<file path="config.mk">
export PLATFORM = asap7
export DESIGN_NAME = param_edit_ctrl
export DESIGN_NICKNAME = d
export VERILOG_FILES = /design/src/rtl/fg_ctrl_pkg.sv /design/src/rtl/btn_debounce.sv /design/src/rtl/param_edit_ctrl.sv
export SDC_FILE = /design/constraint.sdc
export NUM_CORES = 1
export LEC_CHECK = 0
export ABC_CLOCK_PERIOD_IN_PS = 980
export BUFFER_PORTS_ARGS = -buffer_cell BUFx3_ASAP7_75t_R
export CAP_MARGIN = 0
export CORE_MARGIN = 1
export CORE_UTILIZATION = 35
export CORNER = TC
export CTS_CLUSTER_SIZE = 28
export DETAILED_ROUTE_END_ITERATION = 8
export SYNTH_ARGS = -nofsm -noshare
export SYNTH_HDL_FRONTEND = slang
export SYNTH_SLANG_ARGS = --single-unit
</file>
<file path="constraint.sdc">
# times in ps, capacitances in fF
create_clock -name clock -period 980 [get_ports clock]
set_input_delay 196 -clock clock [delete_from_list [all_inputs] [get_ports clock]]
set_output_delay 196 -clock clock [all_outputs]
set_load 5 [all_outputs]
</file>
<file path="src/rtl/fg_ctrl_pkg.sv">
// Shared encodings for the front-panel parameter editor: select codes and repeat-FSM states.
package fg_ctrl_pkg;

  localparam logic [1:0] SEL_WAVE = 2'd0;
  localparam logic [1:0] SEL_FREQ = 2'd1;
  localparam logic [1:0] SEL_MIN  = 2'd2;
  localparam logic [1:0] SEL_MAX  = 2'd3;

  typedef enum logic [1:0] {
    ST_IDLE   = 2'd0,
    ST_FIRST  = 2'd1,
    ST_HOLD   = 2'd2,
    ST_REPEAT = 2'd3
  } rpt_state_t;

  function automatic logic [1:0] next_sel(input logic [1:0] cur);
    return cur + 2'd1;
  endfunction

endpackage

</file>
<file path="src/rtl/btn_debounce.sv">
// Push-button conditioner: 2-flop synchronizer, then a level that changes only after
// DEBOUNCE_TICKS consecutive sample ticks disagree with it; o_rise pulses with a new high level.
module btn_debounce #(
  parameter int DEBOUNCE_TICKS = 20
) (
  input  logic clock,
  input  logic reset_n,
  input  logic i_tick,
  input  logic i_btn,
  output logic o_level,
  output logic o_rise
);

  localparam int CW = (DEBOUNCE_TICKS > 1) ? $clog2(DEBOUNCE_TICKS) : 1;
  localparam logic [CW-1:0] CNT_LAST = CW'(DEBOUNCE_TICKS - 1);

  logic [1:0]    r_sync;
  logic [CW-1:0] r_cnt;
  logic          r_level;
  logic          r_rise;

  always_ff @(posedge clock or negedge reset_n) begin
    if (!reset_n) begin
      r_sync  <= 2'b00;
      r_cnt   <= '0;
      r_level <= 1'b0;
      r_rise  <= 1'b0;
    end else begin
      r_sync <= {r_sync[0], i_btn};
      r_rise <= 1'b0;
      // Any agreeing sample restarts the stability count.
      if (i_tick) begin
        if (r_sync[1] == r_level) begin
          r_cnt <= '0;
        end else if (r_cnt == CNT_LAST) begin
          r_cnt   <= '0;
          r_level <= r_sync[1];
          r_rise  <= r_sync[1];
        end else begin
          r_cnt <= r_cnt + 1'b1;
        end
      end
    end
  end

  assign o_level = r_level;
  assign o_rise  = r_rise;

endmodule

</file>
<file path="src/rtl/param_edit_ctrl.sv">
// Parameter editor: mode button cycles sel, up/down emit inc/dec strobes (and step wave_sel).
// Define AUTO_REPEAT_EN to get hold-to-repeat strobes; otherwise one strobe per press.
module param_edit_ctrl #(
  parameter int CLK_DIV        = 100000,
  parameter int DEBOUNCE_TICKS = 20,
  parameter int HOLD_TICKS     = 500,
  parameter int REPEAT_TICKS   = 250
) (
  input  logic       clock,
  input  logic       reset_n,
  input  logic       btn_up,
  input  logic       btn_down,
  input  logic       btn_mode,
  output logic [1:0] sel,
  output logic       min_or_max,
  output logic       inc_pulse,
  output logic       dec_pulse,
  output logic [1:0] wave_sel,
  output logic       busy
);

  import fg_ctrl_pkg::*;

`ifdef AUTO_REPEAT_EN
  localparam bit AUTO_RPT = 1'b1;
`else
  localparam bit AUTO_RPT = 1'b0;
`endif

  localparam int DIV_W = (CLK_DIV > 1) ? $clog2(CLK_DIV) : 1;
  localparam int MAX_T = (HOLD_TICKS > REPEAT_TICKS) ? HOLD_TICKS : REPEAT_TICKS;
  localparam int CNT_W = (MAX_T > 1) ? $clog2(MAX_T + 1) : 1;
  localparam logic [DIV_W-1:0] DIV_LAST = DIV_W'(CLK_DIV - 1);
  localparam logic [CNT_W-1:0] HOLD_LD  = CNT_W'(HOLD_TICKS);
  localparam logic [CNT_W-1:0] RPT_LD   = CNT_W'(REPEAT_TICKS);
  localparam logic [CNT_W-1:0] CNT_ONE  = CNT_W'(1);

  logic [DIV_W-1:0] r_div;
  logic             r_tick;
  rpt_state_t       r_state;
  logic [CNT_W-1:0] r_cnt;
  logic             r_dir_up;
  logic [1:0]       r_sel;
  logic             r_mom;
  logic             r_inc;
  logic             r_dec;
  logic [1:0]       r_wave;
  logic             r_busy;

  logic             w_up_lvl, w_up_rise;
  logic             w_dn_lvl, w_dn_rise;
  logic             w_mode_lvl, w_mode_rise;
  rpt_state_t       w_state_nxt;
  logic [CNT_W-1:0] w_cnt_nxt;
  logic             w_dir_nxt;
  logic             w_strobe;
  logic             w_abort;

  // Sample-tick generator shared by all three debouncers and the repeat timer.
  always_ff @(posedge clock or negedge reset_n) begin
    if (!reset_n) begin
      r_div  <= '0;
      r_tick <= 1'b0;
    end else if (r_div == DIV_LAST) begin
      r_div  <= '0;
      r_tick <= 1'b1;
    end else begin
      r_div  <= r_div + 1'b1;
      r_tick <= 1'b0;
    end
  end

  btn_debounce #(.DEBOUNCE_TICKS(DEBOUNCE_TICKS)) u_db_up (
    .clock(clock), .reset_n(reset_n), .i_tick(r_tick), .i_btn(btn_up),
    .o_level(w_up_lvl), .o_rise(w_up_rise)
  );

  btn_debounce #(.DEBOUNCE_TICKS(DEBOUNCE_TICKS)) u_db_dn (
    .clock(clock), .reset_n(reset_n), .i_tick(r_tick), .i_btn(btn_down),
    .o_level(w_dn_lvl), .o_rise(w_dn_rise)
  );

  btn_debounce #(.DEBOUNCE_TICKS(DEBOUNCE_TICKS)) u_db_mode (
    .clock(clock), .reset_n(reset_n), .i_tick(r_tick), .i_btn(btn_mode),
    .o_level(w_mode_lvl), .o_rise(w_mode_rise)
  );

  always_comb begin
    w_state_nxt = r_state;
    w_cnt_nxt   = r_cnt;
    w_dir_nxt   = r_dir_up;
    w_strobe    = 1'b0;
    // A session ends when its own button drops or the opposite one comes in.
    w_abort     = r_dir_up ? (!w_up_lvl || w_dn_lvl) : (!w_dn_lvl || w_up_lvl);
    case (r_state)
      ST_IDLE: begin
        if (w_up_rise && !w_dn_lvl) begin
          w_state_nxt = ST_FIRST;
          w_dir_nxt   = 1'b1;
        end else if (w_dn_rise && !w_up_lvl) begin
          w_state_nxt = ST_FIRST;
          w_dir_nxt   = 1'b0;
        end
      end
      ST_FIRST: begin
        if (w_abort) begin
          w_state_nxt = ST_IDLE;
        end else begin
          w_strobe    = 1'b1;
          w_cnt_nxt   = HOLD_LD;
          w_state_nxt = ST_HOLD;
        end
      end
      ST_HOLD: begin
        if (w_abort) begin
          w_state_nxt = ST_IDLE;
        end else if (r_tick && r_cnt != '0) begin
          if (AUTO_RPT && r_cnt == CNT_ONE) begin
            w_strobe    = 1'b1;
            w_cnt_nxt   = RPT_LD;
            w_state_nxt = ST_REPEAT;
          end else begin
            w_cnt_nxt = r_cnt - 1'b1;
          end
        end
      end
      ST_REPEAT: begin
        if (w_abort) begin
          w_state_nxt = ST_IDLE;
        end else if (r_tick) begin
          if (r_cnt <= CNT_ONE) begin
            w_strobe  = 1'b1;
            w_cnt_nxt = RPT_LD;
          end else begin
            w_cnt_nxt = r_cnt - 1'b1;
          end
        end
      end
      default: w_state_nxt = ST_IDLE;
    endcase
  end

  always_ff @(posedge clock or negedge reset_n) begin
    if (!reset_n) begin
      r_state  <= ST_IDLE;
      r_cnt    <= '0;
      r_dir_up <= 1'b0;
      r_busy   <= 1'b0;
      r_inc    <= 1'b0;
      r_dec    <= 1'b0;
    end else begin
      r_state  <= w_state_nxt;
      r_cnt    <= w_cnt_nxt;
      r_dir_up <= w_dir_nxt;
      r_busy   <= (w_state_nxt != ST_IDLE);
      r_inc    <= w_strobe && r_dir_up;
      r_dec    <= w_strobe && !r_dir_up;
    end
  end

  // Mode edges only count while no up/down session is active.
  always_ff @(posedge clock or negedge reset_n) begin
    if (!reset_n) begin
      r_sel  <= SEL_WAVE;
      r_mom  <= 1'b0;
      r_wave <= 2'd0;
    end else begin
      if (r_state == ST_IDLE && w_mode_rise) begin
        r_sel <= next_sel(r_sel);
        r_mom <= (next_sel(r_sel) == SEL_MAX);
      end
      if (w_strobe && r_sel == SEL_WAVE) begin
        r_wave <= r_dir_up ? (r_wave + 2'd1) : (r_wave - 2'd1);
      end
    end
  end

  assign sel        = r_sel;
  assign min_or_max = r_mom;
  assign inc_pulse  = r_inc;
  assign dec_pulse  = r_dec;
  assign wave_sel   = r_wave;
  assign busy       = r_busy;

endmodule

</file>
==> impl_metrics.env, run 1 <==
export IMPL_status="completed"
export IMPL_drc_errors=0
export IMPL_critPathMaxStageDelay_ps=78
export IMPL_vias=2727
export IMPL_fmax_mhz=2600
export IMPL_fin_cells=458
export IMPL_portBuffers=12
export IMPL_cts_buffers=9
export IMPL_ys_types=30
export IMPL_n_fill_cell=631
export IMPL_wl_per_cell_um=1.40
export IMPL_cts_buffer_depth=2
export IMPL_wl_um=640
export IMPL_maxCapViolations=0
export IMPL_layout_min_cycle_time_ps=385
export IMPL_yosys_area_top_type="DFFASRHQNx1"
export IMPL_cts_tree="done"
export IMPL_dieArea_um2=180
export IMPL_placed_area_um2=51.7
export IMPL_finalSetupViolations=0
export IMPL_yosys_top_cells_count="DFFASRHQNx1 (65), INVx1 (42), AND2x2 (18), AO21x1 (18), OAI21x1 (16)"
export IMPL_cp_cell_sequence="INVx1, BUFx3"
export IMPL_io_pins=13
export IMPL_multi_input_area_um2=18.8
export IMPL_netlist_top_cells_area="DFFASRHQNx1 (54%), XOR2x2 (4.6%), OAI21x1 (4.1%), INVx1 (4.0%), AND2x2 (3.4%)"
export IMPL_drt_pass1_iter_count=3
export IMPL_crit_arrival_ps=189
export IMPL_cp_required_ps=784
export IMPL_slew_headroom=0.383
export IMPL_h_tree_depth=3
export IMPL_die_h_um=13.4
export IMPL_grt_use_total=0.0474
export IMPL_hold_class="flip-flop to flip-flop"
export IMPL_grt_overflow_total=0
export IMPL_gp_congestion=0.521
export IMPL_cp_slowest_cell="DFFASRHQNx1"
export IMPL_syn_cell_area_um2=45.7
export IMPL_diodes=0
export IMPL_die_w_um=13.4
export IMPL_synth_cells=286
export IMPL_drt_iter0_markers=68
export IMPL_core_area_um2=129
export IMPL_cts_num_sinks=65
export IMPL_nets=374
export IMPL_drive_gt1_frac=0.219
export IMPL_drv_slew=0
export IMPL_rsz0062_at_grt="no"
export IMPL_synth_top_area_share=0.540
export IMPL_ant_nets=0
export IMPL_cp_end_kind="output port"
export IMPL_grt_max_degree=66
export IMPL_tns_ps=0
export IMPL_viasPerCell=5.95
export IMPL_yosys_warnings=1
export IMPL_rows=42
export IMPL_grt_pass1_wl_um=1110
export IMPL_seqCellArea_um2=24.6
export IMPL_yosysSeqAreaShare=0.540
export IMPL_ir_drop_v=0.000660
export IMPL_cts_setup_buffers=0
export IMPL_leakage_uw=0.0389
export IMPL_post_cts_resized=0
export IMPL_path_class="flip-flop to output port"
export IMPL_placed_cells=442
export IMPL_clock_latency_ps=62
export IMPL_worst_pin_slew_ps=197
export IMPL_dpl_hpwl_um=456
export IMPL_path_buf_inv=2
export IMPL_hold_violations=0
export IMPL_p_per_area_nw_per_um2=2010
export IMPL_async_flop_share=1.00
export IMPL_design_area_um2=53.5
export IMPL_cp_top_family="flip-flops"
export IMPL_rrSetupSlack_ps=624
export IMPL_startpoint_type="flip-flop"
export IMPL_crit_path_max_fanout=5
export IMPL_fin_crit_sh=0.393
export IMPL_area_delta_synth_final_pct=17.1
export IMPL_avgSynthCellArea_um2=0.160
export IMPL_skew_ps=3.86
export IMPL_hold_buffers=0
export IMPL_fin_util=0.414
export IMPL_synth_seq_cells=65
export IMPL_grt_pass1_vias=2544
export IMPL_ys_flop_type="DFFASRHQNx1"
export IMPL_synth_most_common_cell="DFFASRHQNx1"
export IMPL_start_util=0.353
export IMPL_clk_pin_slew_ps=21
export IMPL_clockRootBuffer="BUFx4"
==> stage by stage <==
stage | power [µW] | hold slack, ps | worst slack, ps
after floorplan | 49.2 | 46.6 | 653
after global placement | 51.1 | 46.9 | 626
after detailed placement | 51.1 | 47.4 | 621
after CTS | 109 | 44.1 | 594
after global routing | 112 | 44.6 | 587
final | 107 | 43.0 | 595
==> placed cells by master (no fill, tap or decap), types with 2 or more instances in the layout <==
master,netlist,routed
AND2x2,18,18
NAND2x1,10,10
OA21x2,5,5
TIEHIx1,1,65
XOR2x2,13,13
AND4x1,8,8
AND5x1,2,2
BUFx3,0,12
AO21x1,18,18
OAI21x1,16,16
DFFASRHQNx1,65,65
BUFx4,0,9
AO22x1,4,4
BUFx2,4,3
NOR2x1,8,8
OR3x1,14,14
OR2x2,7,7
INVx1,42,42
OR5x1,4,4
OR4x1,7,7
BUFx10,0,2
AND3x1,13,13
AOI22x1,5,5
XNOR2x2,9,9
AOI21x1,5,5
==> area by class of cell <==
| class | instances | area share |
|---|---|---|
| flip-flops and latches | 65 | 0.461 |
| multi-input cells | 174 | 0.352 |
| tie cells | 65 | 0.0532 |
| well taps | 84 | 0.0458 |
| inverters | 42 | 0.0344 |
| clock buffers | 15 | 0.0322 |
| repair buffers | 12 | 0.0196 |
| clock inverters | 1 | 0.00136 |
==> cells by family after synthesis <==
kind of cell,Yosys count,share of synthesized area
AND/OR/NAND/NOR,92,0.187
flip-flops,65,0.540
AO/OA/AOI/OAI,60,0.149
buffers and inverters,46,0.0466
XOR/XNOR,22,0.0773
other,1,0.000958
==> registers in the layout (all words and copies together), names as in the netlist, 2 cells and up <==
signal / cells
sel: 2
u_db_dn.r_cnt: 5
u_db_dn.r_sync: 2
wave_sel: 2
u_db_up.r_sync: 2
r_state: 2
u_db_mode.r_sync: 2
r_div: 17
r_cnt: 9
u_db_up.r_cnt: 5
u_db_mode.r_cnt: 5
==> metal layers <==
layer,GRT usage,wire length (µm)
M2,0.100,255
M3,0.0952,336
M4,0.0244,37
M5,0.0128,10
M6,0,0
M7,0,0
==> report_power, final <==
group	switching (µW)	internal, µW	leakage [µW]
registers	0.224	45.3	0.00956
logic	3.53	0.599	0.0271
clock network	26.0	31.7	0.00221
total	29.8	77.6	0.0389
==> path summary, 6_finish.rpt <==
path | from | to | cells past startpoint
max | sel[0] | sel[0] | 2
min | u_db_mode.r_sync[0] | u_db_mode.r_sync[1] | 1
max reg2reg | r_cnt[0] | r_cnt[7] | 5
min reg2reg | u_db_mode.r_sync[0] | u_db_mode.r_sync[1] | 1
max in group asynchronous | reset_n | r_div[14] | 1
min in group asynchronous | reset_n | wave_sel[1] | 1
Note: power is estimated with default switching activity, not from simulation.
==> run 2: changes to the inputs <==
Settings changed: ABC_AREA set to 1, ABC_CLOCK_PERIOD_IN_PS 980 to 330.
Clock period 980 ps to 330 ps, I/O delays scaled along.
==> run 2 against run 1 <==
Power rose to 3.0 times the previous value; final area rose by 11%; critical endpoint is now r_cnt[7]; hold slack got worse by 23 ps; highest routed layer unchanged; combinational power rose to 3.1 times the previous value.
==> impl_metrics.env, run 2 <==
export IMPL_skew_ps=4.04
export IMPL_cts_buffers=9
export IMPL_finalSetupViolations=0
export IMPL_leakage_uw=0.0438
export IMPL_grt_overflow_total=0
export IMPL_regMostFlops="r_div"
export IMPL_cts_buffer_depth=2
export IMPL_layout_common_cells="DFFASRHQNx1 (65), TIEHIx1 (65), INVx1 (58)"
export IMPL_synth_most_common_cell="DFFASRHQNx1"
export IMPL_crit_path_max_fanout=5
export IMPL_yosysSeqAreaShare=0.483
export IMPL_viasPerCell=5.61
export IMPL_die_w_um=14.1
export IMPL_ir_drop_v=0.00179
export IMPL_power_share_clock=0.537
export IMPL_nets=439
export IMPL_gp_congestion=0.529
export IMPL_worst_pin_slew_ps=208
export IMPL_fin_crit_sh=0.859
export IMPL_startpoint_type="flip-flop"
export IMPL_clock_latency_ps=62
export IMPL_diodes=0
export IMPL_io_pins=13
export IMPL_grt_pass1_vias=2945
export IMPL_drv_slew=0
export IMPL_die_h_um=14.1
export IMPL_ant_nets=0
export IMPL_cts_num_sinks=65
export IMPL_status="completed"
export IMPL_wl_per_cell_um=1.39
export IMPL_clockRootBuffer="BUFx4"
export IMPL_grt_max_degree=66
export IMPL_hold_class="input port to flip-flop"
export IMPL_portBuffers=12
export IMPL_netlist_top_cells_area="DFFASRHQNx1 (48%), XOR2x2 (6.6%), NAND2x1 (6.3%), NOR2x1 (5.7%), INVx1 (5.0%)"
export IMPL_largestRegisters="r_div: 17 flops, r_cnt: 9 flops"
export IMPL_dpl_hpwl_um=544
export IMPL_maxCapViolations=0
export IMPL_hold_violations=0
export IMPL_sw_frac_of_total=0.278
export IMPL_rsz0062_at_grt="no"
export IMPL_layout_min_cycle_time_ps=284
export IMPL_p_per_area_nw_per_um2=5410
export IMPL_power_frac_seq=0.423
export IMPL_core_area_um2=143
export IMPL_drc_errors=0
export IMPL_power_switching_uw=89.1
export IMPL_synth_seq_cells=65
export IMPL_cp_end_kind="flip-flop"
export IMPL_synth_cells=345
export IMPL_syn_cell_area_um2=51.1
export IMPL_tns_ps=0
export IMPL_dieArea_um2=198
export IMPL_holdWs_ps=19.9
export IMPL_yosys_area_top_type="DFFASRHQNx1"
export IMPL_start_util=0.357
export IMPL_synth_top_area_share=0.483
export IMPL_wl_um=731
export IMPL_grt_pass1_wl_um=1310
export IMPL_vias=2955
export IMPL_n_fill_cell=698
export IMPL_largest_reg_flops=17
export IMPL_clk_pin_slew_ps=20
export IMPL_cp_required_ps=372
export IMPL_grt_use_total=0.0511
export IMPL_avgSynthCellArea_um2=0.148
export IMPL_rows=44
export IMPL_drt_iter0_markers=66
export IMPL_area_delta_synth_final_pct=15.8
export IMPL_cts_tree="done"
export IMPL_h_tree_depth=3
export IMPL_combPwrFrac=0.040
export IMPL_crit_arrival_ps=325
export IMPL_fmax_mhz=3530
export IMPL_ys_types=29
export IMPL_drive_gt1_frac=0.203
export IMPL_ys_flop_type="DFFASRHQNx1"
export IMPL_multi_input_area_um2=22.9
export IMPL_post_cts_resized=0
export IMPL_async_flop_share=1.00
export IMPL_yosys_top_cells_count="DFFASRHQNx1 (65), INVx1 (58), NAND2x1 (37)"
export IMPL_p_int_uw=231
export IMPL_slew_headroom=0.350
export IMPL_yosys_warnings=1
export IMPL_drt_pass1_iter_count=3
export IMPL_path_class="flip-flop to flip-flop"
export IMPL_seqCellArea_um2=24.6
run 2: cell count changes in the layout (fill, tap and decap cells not counted), moves of 10 or more:
cell and change:
OR3x1 -10, NAND2x1 +27, NOR2x1 +25, INVx1 +16, AO21x1 -10, AND3x1 +11
run 2: cell families (layout without fill, tap and decap cells):
family,after synthesis,count (layout),synth area share
AO/OA/AOI/OAI,41,41,0.0897
XOR/XNOR,27,27,0.0848
buffers and inverters,66,96,0.0688
flip-flops,65,65,0.483
other,1,65,0.000857
AND/OR/NAND/NOR,145,145,0.273
run 2: cell type report:
cell class / count / area share
Multi-Input combinational cell: 213 / 0.387
Clock inverter: 1 / 0.00123
Timing Repair Buffer: 18 / 0.0259
Sequential cell: 65 / 0.417
Clock buffer: 15 / 0.0291
Inverter: 62 / 0.0486
Tie cell: 65 / 0.0481
Tap cell: 88 / 0.0434
run 2: power by group through the flow:
stage	registers, µW	clock network, µW	logic (µW)
floorplan	139	0	6.41
global placement	139	0	12.0
detailed placement	139	0	12.1
CTS	135	177	12.3
global route	135	185	14.1
finish	135	172	12.7
run 2: per-stage QoR:
step           total power [µW]  setup WS (ps)  utilization  instances  instance area (µm²)
2_1_floorplan               146           58.2            -        409                 53.9
3_3_place_gp                152           48.9        0.399        508                 57.1
3_5_place_dp                152           43.2        0.399        508                 57.1
4_1_cts                     325           44.7        0.412        525                 59.0
5_1_grt                     335           30.6        0.413        527                 59.1
6_report                    320           46.5        0.413        527                 59.1
run 2: worst paths after layout:
kind                       slack (ps)              start                 to  cells after the start
max in group asynchronous         248            reset_n           r_div[0]                      1
min                                20             btn_up  u_db_up.r_sync[0]                      2
max                                46           r_cnt[1]           r_cnt[7]                      7
min reg2reg                        47  u_db_dn.r_sync[0]  u_db_dn.r_sync[1]                      1
min in group asynchronous          34            reset_n   u_db_dn.r_cnt[1]                      1
max reg2reg                        46           r_cnt[1]           r_cnt[7]                      7
run 2: worst max-delay path, cell delays in order (launching register included):
cell and delay, ps:
DFFASRHQNx1 79, NAND2x1 40, NOR2x1 25, NAND3x1 27, NOR2x1 28, AOI21x1 36
NAND2x1 18, OAI21x1 10
run 2: routing by layer:
| layer | global-route usage | routed length, µm |
|---|---|---|
| M2 | 0.108 | 299 |
| M3 | 0.104 | 373 |
| M4 | 0.0259 | 48 |
| M5 | 0.0114 | 9 |
| M6 | 0 | 0 |
| M7 | 0 | 0 |
run 2: timing repair:
action / 4_1_cts / 5_1_grt
hold buffers: 1 / 2
endpoints found under the hold margin: 1 / 2
endpoints found under the setup margin: 0 / 0
setup buffers: 0 / 0
==> run 3: changes to the inputs <==
==> constraint.sdc (replaced) <==
# times in ps, capacitances in fF
create_clock -name clock -period 330 [get_ports clock]
set_input_delay 49.5 -clock clock [delete_from_list [all_inputs] [get_ports clock]]
set_output_delay 49.5 -clock clock [all_outputs]
set_load 5 [all_outputs]
==> run 3 against run 2 <==
Utilization increased by 0.15 points; clock power about the same; sequential share of layout area decreased by 0.15 points; global-route usage about the same; critical path type unchanged; largest cell class unchanged; highest routed layer unchanged.
==> impl_metrics.env, run 3 (synthesized netlist as in run 2, its figures left out) <==
export IMPL_cts_tree="done"
export IMPL_cts_buffer_depth=2
export IMPL_start_util=0.357
export IMPL_layout_common_cells="DFFASRHQNx1 (65), TIEHIx1 (65), INVx1 (58)"
export IMPL_viasPerCell=5.63
export IMPL_rsz0062_at_grt="no"
export IMPL_clockRootBuffer="BUFx4"
export IMPL_h_tree_depth=3
export IMPL_cts_num_sinks=65
export IMPL_gp_congestion=0.529
export IMPL_maxCapViolations=0
export IMPL_cts_setup_buffers=0
export IMPL_power_total_uw=321
export IMPL_cp_slowest_cell="DFFASRHQNx1"
export IMPL_post_place_ws_ps=43.2
export IMPL_hold_class="input port to async pin"
export IMPL_fin_crit_sh=0.859
export IMPL_clk_pin_slew_ps=20
export IMPL_wl_um=735
export IMPL_n_fill_cell=696
export IMPL_fmax_mhz=3530
export IMPL_regMostFlops="r_div"
export IMPL_critPathMaxStageDelay_ps=79
export IMPL_p_per_area_nw_per_um2=5410
export IMPL_placed_area_um2=57.1
export IMPL_skew_ps=4.05
export IMPL_rows=44
export IMPL_core_area_um2=143
export IMPL_drt_iter0_markers=60
export IMPL_largestRegisters="r_div: 17 flops, r_cnt: 9 flops"
export IMPL_die_h_um=14.1
export IMPL_nets=442
export IMPL_drc_errors=0
export IMPL_cp_required_ps=372
export IMPL_slew_headroom=0.349
export IMPL_io_pins=13
export IMPL_grt_max_degree=66
export IMPL_leakage_uw=0.0440
export IMPL_grt_pass1_vias=2965
export IMPL_finalSetupViolations=0
export IMPL_drive_gt1_frac=0.208
export IMPL_drt_pass1_iter_count=3
export IMPL_grt_use_total=0.0511
export IMPL_grt_pass1_wl_um=1310
export IMPL_hold_violations=0
export IMPL_status="completed"
export IMPL_wl_per_cell_um=1.39
export IMPL_placed_cells=508
export IMPL_drv_slew=0
export IMPL_cp_cell_sequence="NAND2x1, NOR2x1, NAND3x1, NOR2x1, AOI21x1, NAND2x1, OAI21x1"
export IMPL_ant_nets=0
export IMPL_worst_pin_slew_ps=208
export IMPL_tns_ps=0
export IMPL_portBuffers=12
export IMPL_vias=2985
export IMPL_largest_reg_flops=17
export IMPL_ir_drop_v=0.00181
export IMPL_die_w_um=14.1
export IMPL_diodes=0
export IMPL_path_class="flip-flop to flip-flop"
export IMPL_dieArea_um2=198
export IMPL_cp_end_kind="flip-flop"
export IMPL_grt_overflow_total=0
export IMPL_startpoint_type="flip-flop"
export IMPL_area_delta_synth_final_pct=16.2
export IMPL_layout_min_cycle_time_ps=284
export IMPL_crit_arrival_ps=325
export IMPL_worst_slack_ps=46.5
export IMPL_design_area_um2=59.3
export IMPL_cts_buffers=9
export IMPL_crit_path_max_fanout=5
export IMPL_dpl_hpwl_um=544
export IMPL_fin_cells=530
export IMPL_clock_latency_ps=62
## run 3: changes by cell type in the layout (fill, tap and decap cells not counted), sizes merged
cell / previous run / this run
BUF: 33 / 36
## run 3: final timing paths
path	from	to	slack [ps]	depth (start not counted)
max in group asynchronous	reset_n	r_div[0]	265	1
setup reg to reg	r_cnt[1]	r_cnt[7]	46	7
hold reg to reg	u_db_dn.r_sync[0]	u_db_dn.r_sync[1]	47	1
min in group clock	btn_up	u_db_up.r_sync[0]	20	3
setup / recovery	r_cnt[1]	r_cnt[7]	46	7
hold / removal	reset_n	u_db_dn.r_cnt[1]	17	1
## run 3: layout make-up
type	count	area (µm²)	area share
multi-input combinational	213	22.9	0.385
tap	88	2.57	0.0433
timing repair buffer	21	1.75	0.0295
clock buffer	15	1.72	0.0290
sequential	65	24.6	0.415
inverter	62	2.87	0.0484
clock inverter	1	0.0729	0.00123
tie	65	2.84	0.0479
## run 3: per-stage QoR
stage / hold slack, ps / util
6_report: 17.4 / 0.415
3_3_place_gp: 47.8 / 0.399
4_1_cts: 0.566 / 0.413
2_1_floorplan: 28.3 / -
5_1_grt: 14.4 / 0.415
3_5_place_dp: 47.9 / 0.399
## run 3: layer usage
metal  up-vias  GRT usage  routed length (µm)
M4          13     0.0257                  48
M3          82      0.104                 377
M2        1690      0.108                 300
M6           0          0                   0
M5           0     0.0114                   9
M7           -          0                   0
M1        1200          -                   -
## run 3: timing repair
| action | CTS | global route |
|---|---|---|
| hold buffers | 3 | 3 |
| endpoints found under the hold margin | 3 | 3 |
| resized for setup | 0 | 0 |
## run 3: critical path, delay by kind of cell, from the launching register on
| kind | cells | cell delay (ps) |
|---|---|---|
| DFF | 1 | 79 |
| AOI/OAI and AO/OA | 2 | 46 |
| and+or+nand+nor | 5 | 138 |
## run 3: power by group
group / leakage, µW / switching, µW / total, µW / internal [µW]
clock: 0.00221 / 78.2 / 172 / 94.1
combinational: 0.0322 / 10.7 / 13.3 / 2.58
sequential: 0.00956 / 0.737 / 135 / 135
